==> src/rtl/mpu_dispatch_seq_pkg.sv <==
// Shared types and defaults for the MPU dispatch sequencer.
// Thread ID, instruction and address widths match the TPU instruction port.
package mpu_dispatch_seq_pkg;

  localparam int unsigned SIZE_THREAD_MEM_DFLT = 1024;
  localparam int unsigned DEPTH_PEND_DFLT      = 8;
  localparam int unsigned ID_W                 = 8;
  localparam int unsigned INSTR_W              = 32;
  localparam int unsigned ADDR_W               = $clog2(SIZE_THREAD_MEM_DFLT);

  typedef logic [ID_W-1:0]    id_t;
  typedef logic [INSTR_W-1:0] instr_t;
  typedef logic [ADDR_W-1:0]  t_address_t;

  typedef enum logic [1:0] {
    IDLE,
    LOOKUP,
    ISSUE,
    DRAIN
  } fsm_dispatch_t;

  // Instruction memory addresses wrap modulo its depth.
  function automatic t_address_t addr_next(input t_address_t a, input int unsigned size);
    return (32'(a) == size - 1) ? '0 : a + 1'b1;
  endfunction

endpackage

==> src/rtl/mpu_dispatch_seq_queue.sv <==
// Pending thread-ID queue: ring-buffer pointer control plus an ID array.
// A push while full is dropped and latches a sticky overflow flag until reset.
import mpu_dispatch_seq_pkg::*;

module mpu_dispatch_seq_queue #(
  parameter int unsigned NUM_ENTRY = DEPTH_PEND_DFLT
) (
  input  logic clock,
  input  logic reset,
  input  logic push,
  input  id_t  push_id,
  input  logic pop,
  output id_t  head_id,
  output logic full,
  output logic empty,
  output logic overflow
);

  localparam int unsigned PTR_W = $clog2(NUM_ENTRY);

  logic [PTR_W:0] wr_ptr;
  logic [PTR_W:0] rd_ptr;
  id_t            mem [NUM_ENTRY];
  logic           do_push;
  logic           do_pop;

  // Extra pointer bit distinguishes full from empty when the indices match.
  assign empty   = (wr_ptr == rd_ptr);
  assign full    = (wr_ptr[PTR_W] != rd_ptr[PTR_W]) &&
                   (wr_ptr[PTR_W-1:0] == rd_ptr[PTR_W-1:0]);
  assign do_pop  = pop & ~empty;
  assign do_push = push & (~full | do_pop);
  assign head_id = mem[rd_ptr[PTR_W-1:0]];

  always_ff @(posedge clock or negedge reset) begin
    if (!reset) begin
      wr_ptr   <= '0;
      rd_ptr   <= '0;
      overflow <= 1'b0;
    end else begin
      if (do_push) wr_ptr <= wr_ptr + 1'b1;
      if (do_pop) rd_ptr <= rd_ptr + 1'b1;
      if (push && !do_push) overflow <= 1'b1;
    end
  end

  always_ff @(posedge clock) begin
    if (do_push) mem[wr_ptr[PTR_W-1:0]] <= push_id;
  end

endmodule

==> src/rtl/mpu_dispatch_seq.sv <==
// Dispatch sequencer: queues ready threads, looks up base/length via MapMan,
// streams the thread's instructions from thread memory to the TPU, then signals end.
import mpu_dispatch_seq_pkg::*;

module mpu_dispatch_seq #(
  parameter int unsigned SIZE_THREAD_MEM = SIZE_THREAD_MEM_DFLT,
  parameter int unsigned DEPTH_PEND      = DEPTH_PEND_DFLT
) (
  input  logic       clock,
  input  logic       reset,
  input  logic       I_Req,
  input  id_t        I_ThreadID,
  output logic       O_Full,
  output logic       O_Req_Lookup,
  output id_t        O_ThreadID_Lookup,
  input  logic       I_Ack_Lookup,
  input  t_address_t I_Base_Addr,
  input  t_address_t I_Length,
  output logic       O_Req_Ld,
  output t_address_t O_Address_Ld,
  input  instr_t     I_Instr_Ld,
  input  logic       I_Stall,
  output logic       O_Req_Issue,
  output instr_t     O_Instr,
  output logic       O_End,
  output id_t        O_ThreadID_End,
  output logic       O_Busy
);

  fsm_dispatch_t state;
  id_t           r_thread_id;
  t_address_t    r_addr;
  t_address_t    r_rem;
  id_t           q_head;
  logic          q_full;
  logic          q_empty;
  logic          pend_overflow;

  mpu_dispatch_seq_queue #(
    .NUM_ENTRY(DEPTH_PEND)
  ) u_pend (
    .clock   (clock),
    .reset   (reset),
    .push    (I_Req),
    .push_id (I_ThreadID),
    .pop     (state == IDLE),
    .head_id (q_head),
    .full    (q_full),
    .empty   (q_empty),
    .overflow(pend_overflow)
  );

  assign O_Full            = q_full;
  assign O_Req_Lookup      = (state == LOOKUP);
  assign O_ThreadID_Lookup = r_thread_id;
  assign O_Req_Ld          = (state == ISSUE) && !I_Stall;
  assign O_Address_Ld      = r_addr;
  // Load data is only meaningful alongside its issue strobe; held at zero otherwise.
  assign O_Instr           = O_Req_Issue ? I_Instr_Ld : '0;
  assign O_Busy            = (state != IDLE) || !q_empty;

  always_ff @(posedge clock or negedge reset) begin
    if (!reset) begin
      state          <= IDLE;
      r_thread_id    <= '0;
      r_addr         <= '0;
      r_rem          <= '0;
      O_Req_Issue    <= 1'b0;
      O_End          <= 1'b0;
      O_ThreadID_End <= '0;
    end else begin
      O_Req_Issue <= O_Req_Ld;
      O_End       <= 1'b0;
      unique case (state)
        IDLE: begin
          if (!q_empty) begin
            r_thread_id <= q_head;
            state       <= LOOKUP;
          end
        end
        LOOKUP: begin
          if (I_Ack_Lookup) begin
            r_addr <= I_Base_Addr;
            r_rem  <= I_Length;
            if (I_Length == '0) begin
              O_End          <= 1'b1;
              O_ThreadID_End <= r_thread_id;
              state          <= IDLE;
            end else begin
              state <= ISSUE;
            end
          end
        end
        ISSUE: begin
          if (O_Req_Ld) begin
            r_addr <= addr_next(r_addr, SIZE_THREAD_MEM);
            r_rem  <= r_rem - 1'b1;
            if (r_rem == t_address_t'(1)) state <= DRAIN;
          end
        end
        DRAIN: begin
          O_End          <= 1'b1;
          O_ThreadID_End <= r_thread_id;
          state          <= IDLE;
        end
        default: state <= IDLE;
      endcase
    end
  end

endmodule

==> config.mk <==
export PLATFORM = ihp-sg13g2
export DESIGN_NAME = mpu_dispatch_seq
export DESIGN_NICKNAME = d
export VERILOG_FILES = /design/src/rtl/mpu_dispatch_seq_pkg.sv /design/src/rtl/mpu_dispatch_seq_queue.sv /design/src/rtl/mpu_dispatch_seq.sv
export SDC_FILE = /design/constraint.sdc
export NUM_CORES = 1
export LEC_CHECK = 0
export ABC_AREA = 1
export BUFFER_PORTS_ARGS = -buffer_cell sg13g2_buf_2
export CAP_MARGIN = 5
export CORE_MARGIN = 24
export CORE_UTILIZATION = 30
export CTS_CLUSTER_DIAMETER = 200
export DETAILED_ROUTE_END_ITERATION = 16
export SYNTH_ARGS = -nofsm -noshare
export SYNTH_HDL_FRONTEND = slang
export SYNTH_HIERARCHICAL = 1
export SYNTH_SLANG_ARGS = --single-unit
==> constraint.sdc <==
create_clock -name clock -period 1.49 [get_ports clock]
set_input_delay 0.0745 -clock clock [delete_from_list [all_inputs] [get_ports clock]]
set_output_delay 0.0745 -clock clock [all_outputs]
set_load 0.01 [all_outputs]
==> qor.yml, run 1 <==
p_int_mw: 9.27
avgSynthCellArea_um2: 14.7
rows: 49
crit_family: "simple AND/OR/NAND/NOR gates"
rrSetupSlack_ns: 0.11
path_clk_slew_ns: 0.03
initial_core_util: 0.307
clock_sinks: 112
cts_resized: 0
synth_area_mm2: 0.0107
synthCells: 727
setup_viol: 0
place_area_mm2: 0.0124
place.port_buffers: 128
fin_nets: 1047
failed_checks: "fanout limit"
path_common_cell: "nand2_1"
cts_tree: "built"
final_util: 0.383
leakage_nw: 1420
cp.arrival_ns: 1.57
area_growth_syn_to_layout_pct: 24.8
yosys_warnings: 4
nWellTaps: 0
path_depth: 9
reg2reg_from: "u_pend/rd_ptr[1]"
grt_max_degree: 17
die_w_um: 237
firstDrtPassIters: 4
hold_viol: 0
cts-root-buf: "buf_8"
slowest_delay_ns: 0.24
tightest_slew_ns: 0.306
grt-ovfl-total: 0
cts_made_buffers: 17
grt_pass1_wl_um: 37000
pwr-share-seq: 0.505
criticalPathCategory: "reg -> reg"
p_clk_frac: 0.186
wl_um: 24300
clock-skew-final_ns: 0.00732
fmaxAchievable_ghz: 0.725
outcome: "finished with violations"
dr.first_iter.drc_count: 220
placedCellCount: 947
fp.dieH_um: 237
switching_share: 0.296
vias: 5260
finalSetupTns_ns: 0
place_hpwl_um: 19700
power.switching_mw: 3.90
boundaryPins: 129
worstReg2RegEnd: "u_pend/mem[1][4]"
finalMaxSlewViolations: 0
worstSetupStartpoint: "u_pend/rd_ptr[1]"
power_mw: 13.2
via_per_inst: 5.37
grt_pass1_vias: 5514
grtUsageTotal: 0.0577
clockBufferDepth: 2
cp-end-kind: "flip-flop"
fin_crit_sh: 0.926
start_kind: "flip-flop"
pwr_density_cell_mw_per_mm2: 985
worstRegToRegCells: 9
rsz0062_at_grt: "false"
insertion_delay_ns: 0.30
cp_max_fo: 8
layout-drive-gt1-share: 0.174
pwr-share-comb: 0.309
fanout_violations: 1
max-vdd-ir-drop_mv: 15.6
max-cap-violations: 0
path_cells: "xnor2_1, nand2_1, nor2b_1, nand3_1, buf_1, nand4_1, buf_1, nand2_1, nand2_1"
layoutNonFillerInstCount: 980
required_ns: 1.68
final_cell_area_mm2: 0.0134
min_period_ns: 1.38
antenna_left: 0
crit_end: "u_pend/mem[1][4]"
holdCritPathClass: "in -> reg"
slew_headroom: 0.878
antenna_found_initial: 0
crit_buf_inv: 2
cts.htree.levels: 4
dieArea_mm2: 0.0562
drc: 0
core_area_mm2: 0.0349
place.gp.congestion: 0.600
drt-wirelength-per-cell_um: 24.8
n_antenna_cell: 0
cpMaxStageDelayCell: "dfrbpq_1"
-- routing by layer --
metal / GRT usage / wire, um
Metal3: 0.106 / 12900
Metal4: 0 / 199
Metal2: 0.126 / 11100
Metal5: 0 / 0
-- state kept, by name (all words and copies together), names as in the netlist --
name and flops:
u_pend/rd_ptr 4, r_rem 10, state 2, u_pend/wr_ptr 4, O_End 1, O_ThreadID_End 8, O_ThreadID_Lookup 8, O_Req_Issue 1
O_Address_Ld 10, u_pend/mem 64
-- final cells by class --
cell class,count,area [um2]
fill,2214,21600
sequential,112,5490
multi-input combinational,477,4210
timing repair buffer,213,1920
clock buffer,17,749
inverter,97,548
tie,64,464
-- worst register-to-register path, stage by stage, from the launching register on --
cell	delay, ns
dfrbpq_1	0.24
xnor2_1	0.13
nand2_1	0.07
nor2b_1	0.10
nand3_1	0.18
buf_1	0.15
nand4_1	0.05
buf_1	0.18
nand2_1	0.10
nand2_1	0.05
-- cell usage in the layout, fill, tap and decap left out, drive strengths merged --
cell type and n:
a21o 3, a21oi 31, a221oi 15, a22oi 11
and2 1, buf 216, dfrbpq 112, dlygate4sd3 14
inv 97, mux2 6, nand2 203, nand2b 9
nand3 63, nand4 7, nor2 37, nor2b 8
nor3 8, nor4 3, o21ai 63, tiehi 64
xnor2 8, xor2 1
-- worst min-delay path by stage --
stage,startpoint,endpoint,cells after the start
6_report,I_ThreadID[1],u_pend/mem[1][1],3
3_5_place_dp,I_Stall,O_Req_Issue,2
3_3_place_gp,I_Stall,O_Req_Issue,2
2_1_floorplan,I_Stall,O_Req_Issue,1
4_1_cts,I_ThreadID[0],u_pend/mem[1][0],3
5_1_grt,I_ThreadID[1],u_pend/mem[1][1],3
-- metrics by stage --
step                hold WS (ns)  setup slack (ns)
finish                    0.0205             0.110
detailed placement         0.223             0.119
global route             0.00772            0.0125
CTS                     0.000533             0.105
global placement           0.218             0.177
floorplan                  0.147             0.367
-- power by group through the flow --
| stage | Clock [mW] | Combinational (mW) | Sequential, mW |
|---|---|---|---|
| 4_1_cts | 2.48 | 4.07 | 6.67 |
| 2_1_floorplan | 0 | 2.78 | 6.57 |
| 3_5_place_dp | 0 | 4.02 | 6.70 |
| 3_3_place_gp | 0 | 3.97 | 6.69 |
| 6_report | 2.45 | 4.07 | 6.66 |
| 5_1_grt | 2.60 | 4.61 | 6.77 |
-- repair_timing --
item                                    in CTS  in global routing
setup buffers                                0                  3
endpoints found under the hold margin       12                  2
hold buffers                                12                  2
endpoints found under the setup margin       0                 15
(Power assumes the default switching activity.)
==> inputs of run 2 (changes only) <==
Settings changed: CELL_PAD_IN_SITES_DETAIL_PLACEMENT set to 0, CELL_PAD_IN_SITES_GLOBAL_PLACEMENT set to 1, CORE_UTILIZATION 30 to 43, PLACE_DENSITY_LB_ADDON set to 0.1.
==> run 2 against run 1 <==
  * The run still ends with fanout limit unresolved
  * Combinational power grew 1%
  * Fmax fell by 0.60%
  * Sequential power is essentially flat
  * Sequential share of layout area increased by 0.17 points
  * Hold slack improved by 0.010 ns
  * Worst setup slack got worse by 0.0083 ns
  * Final area down 0.41%
  * Clock power is essentially flat
  * Critical path depth decreased by 1
  * Wire length grew 4.6%
  * Critical path type unchanged
  * Largest power group unchanged
==> qor.yml, run 2 (synthesized netlist as in run 1, its figures left out) <==
finalMaxSlewViolations: 0  # unchanged
worstRegToRegCells: 8  # -1
max-cap-violations: 0  # unchanged
pwr_density_cell_mw_per_mm2: 993  # +0.89%
grt-ovfl-total: 0  # unchanged
failed_checks: "fanout limit"
largest_reg_flops: 64  # unchanged
antenna_found_initial: 0  # unchanged
slew_headroom: 0.824  # -0.0536
layout-drive-gt1-share: 0.175  # +0.000895
place_hpwl_um: 20600  # +4.8%
grtUsageTotal: 0.0807  # +0.0230
criticalPathCategory: "reg -> reg"
hold_depth: 3  # unchanged
tightest_slew_ns: 0.441  # +0.134 ns
hold_viol: 0  # unchanged
insertion_delay_ns: 0.30  # about the same
drc: 0  # unchanged
cp-end-kind: "flip-flop"
holdCritPathClass: "in -> reg"
dr.first_iter.drc_count: 261  # +19%
grt_max_degree: 17  # unchanged
max-vdd-ir-drop_mv: 14.4  # -7.7%
clock-skew-final_ns: 0.00238  # -0.00494 ns
area_growth_syn_to_layout_pct: 24.3
clockBufferDepth: 2  # unchanged
place.gp.congestion: 0.588  # -2.1%
worst_slack_ns: 0.102  # -0.00835 ns
cp_max_fo: 6  # -2
mostFrequentLayoutCell: "nand2_1"
leakage_nw: 768  # -46%
grt_pass1_wl_um: 38700  # +4.5%
gr-usage-metal3: 0.128  # +0.0215
start_kind: "flip-flop"
grt.busiest_layer: "Metal2"
fmaxAchievable_ghz: 0.720  # -0.60%
place_ws_ns: 0.137  # +0.0187 ns
fp.dieH_um: 206  # -13%
cts-root-buf: "buf_8"
initial_core_util: 0.439  # +0.133
place.port_buffers: 128  # unchanged
metal2_usage: 0.201  # +0.0746
vias: 5539  # +5.3%
cp.arrival_ns: 1.57  # about the same
outcome: "finished with violations"
rows: 41  # -16%
grt_pass1_vias: 5668  # +2.8%
reg2reg_from: "u_pend/wr_ptr[0]"
nWellTaps: 0  # unchanged
cts_made_buffers: 17  # unchanged
worstReg2RegEnd: "u_pend/mem[0][2]"
fin_nets: 1042  # -0.48%
postCtsSetupBuffers: 0  # unchanged
hold_start: "I_ThreadID[6]"
cts.htree.levels: 4  # unchanged
die_w_um: 206  # -13%
wl_um: 25400  # +4.6%
drt-wirelength-per-cell_um: 26.0  # +5.2%
antenna_left: 0  # unchanged
dieArea_mm2: 0.0424  # -25%
via_per_inst: 5.68  # +5.8%
n_antenna_cell: 0  # unchanged
rrSetupSlack_ns: 0.10  # about the same
setup_viol: 0  # unchanged
use_metal4: 0.00230  # +0.00230
cts_tree: "built"
required_ns: 1.67  # about the same
fin_crit_sh: 0.932  # +0.00560
fanout_violations: 1  # unchanged
clock_sinks: 112  # unchanged
path_clk_slew_ns: 0.03  # about the same
min_period_ns: 1.39  # +0.00835 ns
boundaryPins: 129  # unchanged
rsz0062_at_grt: "false"
core_area_mm2: 0.0244  # -30%
final_cell_mix: "198 x nand2_1, 130 x buf_2, 112 x dfrbpq_1, 94 x inv_1, 65 x buf_1"
holdPathEnd: "u_pend/mem[2][6]"
firstDrtPassIters: 4  # unchanged
finalSetupTns_ns: 0  # unchanged
## run 2: where the power goes
part	switching [mW]	internal, mW
Combinational	2.52	1.60
Clock	0.830	1.61
Sequential	0.604	6.07
## run 2: worst max-delay path by stage
stage,from,endpoint,slack (ns)
3_5_place_dp,u_pend/rd_ptr[0],u_pend/mem[6][7],0.14
2_1_floorplan,u_pend/wr_ptr[1],O_ThreadID_Lookup[6],0.37
6_report,u_pend/wr_ptr[0],u_pend/mem[0][2],0.10
3_3_place_gp,u_pend/rd_ptr[0],u_pend/mem[6][1],0.18
4_1_cts,u_pend/rd_ptr[0],u_pend/mem[6][7],0.13
5_1_grt,u_pend/rd_ptr[0],u_pend/mem[6][0],0.0007
## run 2: layout make-up
class	count	area, um2
multi-input combinational	477	4210
sequential	112	5490
fill	1361	11100
tie	64	464
inverter	97	548
timing repair buffer	208	1870
clock buffer	17	749
## run 2: critical path, stage by stage, from the launching register on
cell      delay (ns)
dfrbpq_1        0.24
xnor2_1         0.13
nor2b_1         0.16
nand3_1         0.18
buf_1           0.17
nand4_1         0.10
buf_1           0.17
nand2_1         0.08
nand2_1         0.05
## run 2: metal layers
metal / vias to the layer above / routed length, um / part of all wire
Metal1: 2877 / - / -
Metal4: 2 / 716 / 0.028
Metal5: - / 14 / 0.00055
Metal3: 112 / 11000 / 0.43
Metal2: 2548 / 13600 / 0.54
## run 2: repair_timing
item,CTS,global route
hold buffers,11,0
endpoints found under the hold margin,11,0
endpoints found under the setup margin,0,0
resized for setup,0,0
## run 2: metrics by stage
stage	util	std cells	cell area [um2]	power (mW)	hold WS (ns)
floorplan	-	790	11200	9.35	0.147
global placement	0.508	947	12400	10.7	0.219
detailed placement	0.508	947	12400	10.8	0.222
CTS	0.546	975	13300	13.3	0.00572
global route	0.546	975	13300	14.0	0.00569
finish	0.546	975	13300	13.2	0.0306
==> inputs of run 3 (changes only) <==
Settings changed: CELL_PAD_IN_SITES_DETAIL_PLACEMENT 0 to 1.
==> run 3 against run 2 <==
  * The flow still finishes with violations (fanout limit)
  * Clock skew rose by 0.0015 ns
  * Final cell count shrank 0.21%
  * Sequential power is essentially flat
  * Critical path type unchanged
==> qor.yml, run 3 (synthesized netlist as in run 1, its figures left out) <==
outcome: "finished with violations"
failed_checks: "fanout limit"
vias: 5601  # +1.1%
finalSetupTns_ns: 0  # unchanged
cts_resized: 0  # unchanged
tightest_slew_ns: 0.275  # -0.166 ns
rrSetupSlack_ns: 0.12  # about the same
nWellTaps: 0  # unchanged
cts_made_buffers: 17  # unchanged
setup_viol: 0  # unchanged
place_hpwl_um: 22700  # +10%
reg2reg_from: "u_pend/rd_ptr[0]"
path_clk_slew_ns: 0.03  # about the same
finalMaxSlewViolations: 0  # unchanged
crit_buf_inv: 2  # unchanged
initial_core_util: 0.439  # unchanged
wl_um: 27600  # +8.6%
start_kind: "flip-flop"
cts_tree: "built"
fin_nets: 1040  # -0.19%
fp.dieH_um: 206  # unchanged
seq_area_mm2: 0.00549  # unchanged
required_ns: 1.67  # about the same
final_util: 0.545  # -0.00119
grt_pass1_wl_um: 41800  # +8.0%
fmaxAchievable_ghz: 0.728  # +1.1%
fanout_violations: 1  # unchanged
multiInputGateArea_mm2: 0.00421  # unchanged
core_area_mm2: 0.0244  # unchanged
cts.htree.levels: 4  # unchanged
fin_crit_sh: 0.921  # -0.0101
crit_family: "simple AND/OR/NAND/NOR gates"
firstDrtPassIters: 4  # unchanged
cp_max_fo: 8  # +2
slew_headroom: 0.890  # +0.0661
mostFrequentLayoutCell: "nand2_1"
power_mw: 13.4  # +1.0%
place.port_buffers: 128  # unchanged
grt_pass1_vias: 5862  # +3.4%
die_w_um: 206  # unchanged
leakage_nw: 663  # -14%
cp.arrival_ns: 1.55  # -0.02 ns
antenna_left: 0  # unchanged
hold_viol: 0  # unchanged
clock-skew-final_ns: 0.00387  # +0.00149 ns
antenna_found_initial: 0  # unchanged
grtUsageTotal: 0.0870  # +0.00628
cpMaxStageDelayCell: "dfrbpq_1"
largest_reg_flops: 64  # unchanged
clockBufferDepth: 2  # unchanged
path_cells: "xnor2_1, nor2b_1, nand3_1, buf_1, nand4_1, buf_1, nand2_1, nand2_1"
slowest_delay_ns: 0.26  # +0.02 ns
area_growth_syn_to_layout_pct: 24.0
worstSetupStartpoint: "u_pend/rd_ptr[0]"
min_period_ns: 1.37  # -0.0150 ns
fill_cells: 1749  # +29%
place.gp.congestion: 0.588  # unchanged
grt_max_degree: 17  # unchanged
dr.first_iter.drc_count: 266  # +1.9%
dieArea_mm2: 0.0424  # unchanged
grt-ovfl-total: 0  # unchanged
n_antenna_cell: 0  # unchanged
holdCritPathClass: "in -> reg"
max-vdd-ir-drop_mv: 15.2  # +5.8%
drt-wirelength-per-cell_um: 28.4  # +8.9%
pwr_density_cell_mw_per_mm2: 1010  # +1.2%
insertion_delay_ns: 0.30  # about the same
cp-end-kind: "flip-flop"
criticalPathCategory: "reg -> reg"
cts-root-buf: "buf_8"
final_cell_mix: "198 x nand2_1, 131 x buf_2, 112 x dfrbpq_1, 94 x inv_1, 64 x tiehi"
drc: 0  # unchanged
layout-drive-gt1-share: 0.181  # +0.00550
hold_start: "I_Base_Addr[3]"
boundaryPins: 129  # unchanged
via_per_inst: 5.76  # +1.3%
clock_sinks: 112  # unchanged
rows: 41  # unchanged
max-cap-violations: 0  # unchanged
[run 3: worst min-delay path: cells and delay by family]
| kind | cells | cell delay, ns |
|---|---|---|
| AO/OA/AOI/OAI | 2 | 0.14 |
| buffers and inverters | 1 | 0.06 |
[run 3: final cells by class]
type / instances / area share
Inverter: 97 / 0.0412
Timing Repair Buffer: 206 / 0.138
Tie cell: 64 / 0.0349
Sequential cell: 112 / 0.413
Multi-Input combinational cell: 477 / 0.317
Clock buffer: 17 / 0.0563
[run 3: final timing paths]
path | endpoint | depth (start not counted)
setup / recovery | u_pend/mem[5][2] | 8
hold / removal | O_Address_Ld[3] | 3
setup reg to reg | u_pend/mem[5][2] | 8
hold reg to reg | u_pend/wr_ptr[3] | 1
max in group asynchronous | u_pend/rd_ptr[0] | 4
min in group asynchronous | O_Req_Issue | 2
[run 3: stage by stage]
stage,setup WS (ns),hold slack [ns],cells,instance area [um2]
2_1_floorplan,0.367,0.147,790,11200
3_3_place_gp,0.179,0.219,947,12400
3_5_place_dp,0.0690,0.223,947,12400
4_1_cts,0.0530,0.000797,970,13200
5_1_grt,-0.00242,0.00773,973,13300
6_report,0.117,0.0151,973,13300
[run 3: power breakdown]
part	internal (mW)	total, mW	switching [mW]
clock	1.61	2.44	0.835
combinational	1.61	4.23	2.62
sequential	6.07	6.70	0.623
total	9.29	13.4	4.08
[run 3: timing repair]
item	in CTS	in global routing
setup endpoints to repair	0	8
setup buffers	0	6
hold endpoints to repair	6	0
hold buffers	6	0
[run 3: layer usage]
| layer | global-route usage | vias to the layer above | routed length (um) |
|---|---|---|---|
| Metal1 | - | 2864 | - |
| Metal2 | 0.226 | 2633 | 15000 |
| Metal3 | 0.130 | 104 | 11700 |
| Metal4 | 0.00241 | 0 | 889 |
| Metal5 | 0 | - | 0 |
